### config.mk
export PLATFORM = asap7
export DESIGN_NAME = core_inst_queue_flat
export DESIGN_NICKNAME = d
export VERILOG_FILES = /design/src/rtl/core_inst_queue_pkg.sv /design/src/rtl/core_inst_queue_if.sv /design/src/rtl/core_inst_queue_bank.sv /design/src/rtl/core_inst_queue.sv /design/src/flat_wrapper.sv
export SDC_FILE = /design/constraint.sdc
export NUM_CORES = 2
export LEC_CHECK = 0
export BUFFER_PORTS_ARGS = -buffer_cell BUFx2_ASAP7_75t_R
export CORE_MARGIN = 1.5
export CORE_UTILIZATION = 50
export CORNER = TC
export DETAILED_ROUTE_END_ITERATION = 8
export PLACE_DENSITY = 0.69
export SYNTH_ARGS = -nofsm -noshare
export SYNTH_HDL_FRONTEND = slang
export SYNTH_SLANG_ARGS = --single-unit
### constraint.sdc
# times in ps, capacitances in fF
create_clock -name clk -period 1290 [get_ports clk]
set_input_delay 258 -clock clk [delete_from_list [all_inputs] [get_ports clk]]
set_output_delay 258 -clock clk [all_outputs]
set_load 2 [all_outputs]
### src/rtl/core_inst_queue_pkg.sv
// Shared pipeline types for the fetch-to-decode instruction queue.
package core_inst_queue_pkg;

  // Branch predictor result carried alongside each fetched instruction.
  typedef struct packed {
    logic        taken;
    logic [31:0] target;
  } bpu_predict_t;

  // Exception detected during fetch (e.g. page fault, access fault).
  typedef struct packed {
    logic       valid;
    logic [3:0] cause;
  } fetch_excp_t;

  // One instruction package as it travels through the queue.
  typedef struct packed {
    logic [31:0]  pc;
    logic [31:0]  inst;
    fetch_excp_t  fetch_excp;
    bpu_predict_t bpu_predict;
  } inst_package_t;

endpackage

### src/rtl/core_inst_queue_if.sv
// Producer/consumer bundle for the 2-wide instruction queue.
//
// Handshake: a write group is accepted on a rising clk edge when
// write_valid_i && write_ready_o && !flush_i; write_ready_o guarantees room for
// a full 2-entry group. On the read side read_valid_o[k] flags lane k, and the
// consumer pops min(read_num_i, valid entries) whenever read_ready_i is high.
interface core_inst_queue_if #(
  parameter int DATA_WIDTH = 64
);
  logic                         flush_i;
  logic                         write_valid_i;
  logic                         write_ready_o;
  logic [1:0]                   write_num_i;
  logic [1:0][DATA_WIDTH-1:0]   write_data_i;
  logic [1:0]                   read_valid_o;
  logic                         read_ready_i;
  logic [1:0]                   read_num_i;
  logic [1:0][DATA_WIDTH-1:0]   read_data_o;

  // Driver side (fetch stage and decode stage together).
  modport master (
    output flush_i, write_valid_i, write_num_i, write_data_i, read_ready_i, read_num_i,
    input  write_ready_o, read_valid_o, read_data_o
  );

  // Queue side.
  modport slave (
    input  flush_i, write_valid_i, write_num_i, write_data_i, read_ready_i, read_num_i,
    output write_ready_o, read_valid_o, read_data_o
  );
endinterface

### src/rtl/core_inst_queue_bank.sv
// One storage bank: 1 write port, 1 asynchronous read port, no reset.
module core_inst_queue_bank #(
  parameter int DATA_WIDTH = 64,
  parameter int ENTRIES    = 8
)(
  input  logic                       clk,
  input  logic                       we,
  input  logic [$clog2(ENTRIES)-1:0] waddr,
  input  logic [DATA_WIDTH-1:0]      wdata,
  input  logic [$clog2(ENTRIES)-1:0] raddr,
  output logic [DATA_WIDTH-1:0]      rdata
);
  logic [DATA_WIDTH-1:0] mem [ENTRIES];

  // Storage write; contents are left undefined after reset on purpose.
  always_ff @(posedge clk) begin
    if (we) mem[waddr] <= wdata;
  end

  assign rdata = mem[raddr];
endmodule

### src/rtl/core_inst_queue.sv
// 2-wide in / 2-wide out instruction queue with first-word fall-through.
// Entries are interleaved over two banks by index LSB, so consecutive lanes
// always hit different banks and each bank needs only one port per direction.
module core_inst_queue
  import core_inst_queue_pkg::*;
#(
  parameter int DATA_WIDTH = 64 + $bits(bpu_predict_t) + $bits(fetch_excp_t),
  parameter int DEPTH      = 16
)(
  input  logic             clk,
  input  logic             rst,
  core_inst_queue_if.slave bus
);
  localparam int AW = $clog2(DEPTH);
  localparam int BW = AW - 1;
  localparam logic [AW:0] READY_MAX = (AW+1)'(DEPTH - 2);

  logic [AW-1:0] rptr, wptr;
  logic [AW:0]   count;

  logic [1:0]    wnum, rnum;
  logic          accept;
  logic [AW:0]   wr_cnt, pop_cnt;
  logic          we_lane0, we_lane1;
  logic [AW-1:0] waddr0, waddr1, raddr0, raddr1;
  logic          wswap, rswap;

  logic                  b0_we, b1_we;
  logic [BW-1:0]         b0_waddr, b1_waddr, b0_raddr, b1_raddr;
  logic [DATA_WIDTH-1:0] b0_wdata, b1_wdata, b0_rdata, b1_rdata;

  // A full group must always fit, so readiness leaves two free slots.
  assign bus.write_ready_o = (count <= READY_MAX);
  assign bus.read_valid_o  = {count > (AW+1)'(1), count > (AW+1)'(0)};

  // Group sizes: 3 behaves as 2 on both sides; pops are clamped to occupancy.
  assign wnum    = (bus.write_num_i == 2'd3) ? 2'd2 : bus.write_num_i;
  assign rnum    = (bus.read_num_i  == 2'd3) ? 2'd2 : bus.read_num_i;
  assign accept  = bus.write_valid_i && bus.write_ready_o && !bus.flush_i;
  assign wr_cnt  = accept ? (AW+1)'(wnum) : '0;
  assign pop_cnt = !bus.read_ready_i ? '0 :
                   (count < (AW+1)'(rnum)) ? count : (AW+1)'(rnum);

  assign we_lane0 = accept && (wnum != 2'd0);
  assign we_lane1 = accept && (wnum == 2'd2);

  // Lane addresses wrap naturally in AW bits.
  assign waddr0 = wptr;
  assign waddr1 = wptr + AW'(1);
  assign raddr0 = rptr;
  assign raddr1 = rptr + AW'(1);
  assign wswap  = wptr[0];
  assign rswap  = rptr[0];

  // Steer each lane to the bank selected by its entry LSB.
  assign b0_we    = wswap ? we_lane1 : we_lane0;
  assign b1_we    = wswap ? we_lane0 : we_lane1;
  assign b0_waddr = wswap ? waddr1[AW-1:1] : waddr0[AW-1:1];
  assign b1_waddr = wswap ? waddr0[AW-1:1] : waddr1[AW-1:1];
  assign b0_wdata = wswap ? bus.write_data_i[1] : bus.write_data_i[0];
  assign b1_wdata = wswap ? bus.write_data_i[0] : bus.write_data_i[1];
  assign b0_raddr = rswap ? raddr1[AW-1:1] : raddr0[AW-1:1];
  assign b1_raddr = rswap ? raddr0[AW-1:1] : raddr1[AW-1:1];

  assign bus.read_data_o[0] = rswap ? b1_rdata : b0_rdata;
  assign bus.read_data_o[1] = rswap ? b0_rdata : b1_rdata;

  core_inst_queue_bank #(.DATA_WIDTH(DATA_WIDTH), .ENTRIES(DEPTH/2)) u_bank0 (
    .clk   (clk),
    .we    (b0_we),
    .waddr (b0_waddr),
    .wdata (b0_wdata),
    .raddr (b0_raddr),
    .rdata (b0_rdata)
  );

  core_inst_queue_bank #(.DATA_WIDTH(DATA_WIDTH), .ENTRIES(DEPTH/2)) u_bank1 (
    .clk   (clk),
    .we    (b1_we),
    .waddr (b1_waddr),
    .wdata (b1_wdata),
    .raddr (b1_raddr),
    .rdata (b1_rdata)
  );

  // Pointer and occupancy update; flush wins over any same-cycle traffic.
  always_ff @(posedge clk or posedge rst) begin
    if (rst) begin
      rptr  <= '0;
      wptr  <= '0;
      count <= '0;
    end else if (bus.flush_i) begin
      rptr  <= '0;
      wptr  <= '0;
      count <= '0;
    end else begin
      rptr  <= rptr + pop_cnt[AW-1:0];
      wptr  <= wptr + wr_cnt[AW-1:0];
      count <= count + wr_cnt - pop_cnt;
    end
  end
endmodule

### src/flat_wrapper.sv
// flat-port wrapper written by rule: the top's interface ports become plain ports
module core_inst_queue_flat import core_inst_queue_pkg::*;
#(
  parameter int DATA_WIDTH = 64 + $bits(bpu_predict_t) + $bits(fetch_excp_t),
  parameter int DEPTH      = 16
)
  (clk, rst, bus_flush_i, bus_write_valid_i, bus_write_num_i, bus_write_data_i, bus_read_ready_i, bus_read_num_i, bus_write_ready_o, bus_read_valid_o, bus_read_data_o);
  core_inst_queue_if #(.DATA_WIDTH(DATA_WIDTH)) bus_i ();
  input  logic clk;
  input  logic rst;
  input wire logic [$bits(bus_i.flush_i)-1:0] bus_flush_i;
  input wire logic [$bits(bus_i.write_valid_i)-1:0] bus_write_valid_i;
  input wire logic [$bits(bus_i.write_num_i)-1:0] bus_write_num_i;
  input wire logic [$bits(bus_i.write_data_i)-1:0] bus_write_data_i;
  input wire logic [$bits(bus_i.read_ready_i)-1:0] bus_read_ready_i;
  input wire logic [$bits(bus_i.read_num_i)-1:0] bus_read_num_i;
  output wire logic [$bits(bus_i.write_ready_o)-1:0] bus_write_ready_o;
  output wire logic [$bits(bus_i.read_valid_o)-1:0] bus_read_valid_o;
  output wire logic [$bits(bus_i.read_data_o)-1:0] bus_read_data_o;
  assign bus_i.flush_i = bus_flush_i;
  assign bus_i.write_valid_i = bus_write_valid_i;
  assign bus_i.write_num_i = bus_write_num_i;
  assign bus_i.write_data_i = bus_write_data_i;
  assign bus_i.read_ready_i = bus_read_ready_i;
  assign bus_i.read_num_i = bus_read_num_i;
  assign bus_write_ready_o = bus_i.write_ready_o;
  assign bus_read_valid_o = bus_i.read_valid_o;
  assign bus_read_data_o = bus_i.read_data_o;
  core_inst_queue #(.DATA_WIDTH(DATA_WIDTH), .DEPTH(DEPTH)) u_core (.clk(clk), .rst(rst), .bus(bus_i));
endmodule
==> results.yml <==
clock_network:
  clkLatencyLatePin_ps: 109
  htreeDepth: 3
  cts_setup_buffers: 0
  ctsResizeCount: 0
  cts_buffers: 92
  cts_buffer_depth: 3
  root_buffer: "BUFx16f"
  clk_pin_slew_ps: 19
  cts_tree: "built"
  clock-sinks: 1645
  hold_buffers: 0
drt:
  wl_m4_um: 5300
  postRouteWirelength_um: 38600
  drt-m2-wl_um: 13600
  wl_per_cell_um: 3.71
  drtIter0Drc: 2206
  num_vias: 99015
  vias_per_cell: 9.52
  dr_wl_m3_um: 18400
  drtPass1Iterations: 6
  drcViolationCount: 0
  ant_nets: 0
worst_setup_path:
  crit_type: "reg -> out"
  cp_data_arrival_time_ps: 791
  setup.worst_path.end_class: "primary output"
  worstPathMaxFanout: 76
  reg2reg_slack_ps: 538
  worst-r2r-cell-count: 8
  critPathRequiredTime_ps: 1032
  r2r_end: "u_core.u_bank0.mem[7][36]"
  critPathLaunchType: "flip-flop"
  r2r_start: "u_core.waddr0[0]"
logic_synthesis:
  synth-seq-area-share_pct: 35.9
  avgSynthCellArea_sq_um: 0.133
  synth-seq-cells: 1645
  synth_area_leader_cell: "DFFHQNx1"
  ys_types: 47
  ys.flop_type: "DFFHQNx1"
  syn_area_sq_mm: 0.00134
  synthTopCellsByArea: "DFFHQNx1 (36%), NAND2x1 (10%), OA21x2 (8.9%), AND2x2 (6.8%), AOI21x1 (6.8%)"
  synth_cells: 10057
  async_reset_ff_share_pct: 0.790
  yosysWarnings: 1
  synth_top_area_share_pct: 35.6
flow_run:
  drv_cap: 0
floorplan:
  core_region_area_sq_mm: 0.00267
  start_util_pct: 50.2
  die_w_um: 54.7
  die_area_sq_mm: 0.00300
  io_pins: 420
  die_h_um: 54.7
  fp-row-count: 191
sta:
  drv_slew: 265
  timing.hold.ws_ps: 52.3
  finalCritPeriodShare_pct: 81.3
  fmax_mhz: 953
  setup_viol: 0
  worstMarginPinSlew_ps: 453
  finalCriticalPeriod_ps: 1049
  layout_setup_ws_ps: 241
  maxSlewHeadroom_pct: -41.7
  grt_setup_unrepaired: "false"
  setup_tns_ps: 0
  hold_viol: 0
  skew_ps: 14.2
final_layout:
  nFillCells: 12931
  area_growth_pct: 2.25
  fin_area_sq_mm: 0.00137
  layout_commonest_cell: "DFFHQNx1"
  multi_input_area_sq_um: 752
  regArea_sq_um: 481
  final_layout_size_suffix_gt1_share_pct: 38.1
  layout_common_cells: "DFFHQNx1 (1632), NAND2x1 (1548), OA21x2 (1162)"
  diodes: 0
  fin_nets: 9971
status:
  status: "finished, violations left"
  failed_checks: "slew limit"
hold_path:
  hp-class: "reg -> reg"
  worstHoldStart: "u_core.u_bank0.mem[0][35]"
  min_delay_path_depth: 1
  whs_endpoint: "u_core.u_bank0.mem[0][35]"
global_route:
  grt-ovfl-total: 0
  first_global_vias: 84070
  gr-usage-all-layers_pct: 14.7
  grt_pass1_wl_um: 54400
  grt_max_degree: 147
power_and_ir_drop:
  ir_worst_vdd_v: 0.00194
  power_density_mw_per_mm2: 4060
  pwr-share-seq_pct: 35.4
  comb_power_share_pct: 39.0
  cell_internal_pwr_mw: 3.68
  p_leak_nw: 1300
  swShare_pct: 33.8
  p_sw_mw: 1.88
  clock_power_share_pct: 25.5
place:
  io_buffers: 419
  placed_area_sq_mm: 0.00131
  dpl.hpwl_um: 23200
  pre_cts_slack_ps: 424
  gp_congestion: 0.583
## synth_stat cells (25+ instances only)
cell	n
INVx1	353
OA211x2	358
OA31x2	39
BUFx12f	49
OR4x1	54
OAI21x1	166
AO211x2	125
OR2x2	104
OR3x1	129
AOI211x1	143
AOI21x1	777
OA22x2	81
DFFHQNx1	1632
BUFx2	638
AO33x2	60
OA21x2	1162
AOI221x1	61
AND4x1	62
NOR3x1	25
AO32x1	190
BUFx3	158
AND2x2	1043
AO221x1	137
AO21x1	502
BUFx6f	77
AO31x2	26
NAND2x1	1548
BUFx4f	42
AND3x1	194
AO22x1	58
## worst max-delay path, stage by stage, from the launching register on
cell and delay, ps:
DFFASRHQNx1 70, BUFx3 82, BUFx6f 66, BUFx24 57, BUFx3 95, NAND2x1 18
OA211x2 41, OA21x2 26, OR3x1 29, OA211x2 45, BUFx2 29
## power groups by stage
stage / combinational, mW / sequential (mW) / clock (mW)
6_report: 2.17 / 1.97 / 1.42
3_5_place_dp: 2.14 / 2.02 / 0
3_3_place_gp: 2.12 / 2.01 / 0
4_1_cts: 2.14 / 1.97 / 1.42
2_1_floorplan: 1.68 / 2.00 / 0
5_1_grt: 2.25 / 1.98 / 1.46
## layer usage
| layer | up-vias | GRT usage (%) |
|---|---|---|
| M1 | 34589 | - |
| M5 | 20 | 2.85 |
| M3 | 7770 | 29.9 |
| M7 | - | 0 |
| M6 | 4 | 0.151 |
| M2 | 55766 | 34.3 |
| M4 | 866 | 4.62 |
## logic make-up (layout without fill, tap and decap cells)
family | count (synthesis) | in the layout | share of synthesized area, %
adder cells (fa/ha/maj) | 4 | 4 | 0.0610
AO/OA/AOI/OAI | 3891 | 3891 | 34.9
buffers and inverters | 1319 | 1075 | 7.84
flip-flops | 1645 | 1645 | 35.9
other | 1 | 13 | 0.00327
AND/OR/NAND/NOR | 3188 | 3188 | 21.2
XOR/XNOR | 9 | 9 | 0.108
## cell type report
class	count	area share, %
clock buffer	144	3.58
sequential	1645	35.1
inverter	355	1.16
clock inverter	21	0.254
multi-input combinational	7092	55.0
tie	13	0.0416
tap	575	1.23
timing repair buffer	555	3.61
## stage by stage
stage               power [mW]  util [%]  std cells
floorplan                 3.69         -      10069
global placement          4.13      49.3      10230
detailed placement        4.15      49.3      10230
CTS                       5.53      51.3      10395
global route              5.68      51.3      10400
finish                    5.55      51.3      10400
## worst max path at each step
| stage | endpoint | startpoint | slack [ps] |
|---|---|---|---|
| after floorplan | u_core.count[3] | bus_flush_i | 691 |
| after global routing | bus_read_data_o[20] | u_core.raddr0[1] | 243 |
| final | bus_read_data_o[20] | u_core.raddr0[1] | 241 |
| after detailed placement | bus_read_data_o[20] | u_core.raddr0[1] | 424 |
| after global placement | bus_read_data_o[20] | u_core.raddr0[1] | 432 |
| after CTS | bus_read_data_o[20] | u_core.raddr0[1] | 294 |
## flip-flops by register name (all words and copies together) (netlist names)
signal and cells:
u_core.raddr0 4, u_core.u_bank0.mem 816, u_core.u_bank1.mem 816, u_core.waddr0 4, u_core.count 5
No activity file was read; power rests on OpenSTA's default activity.
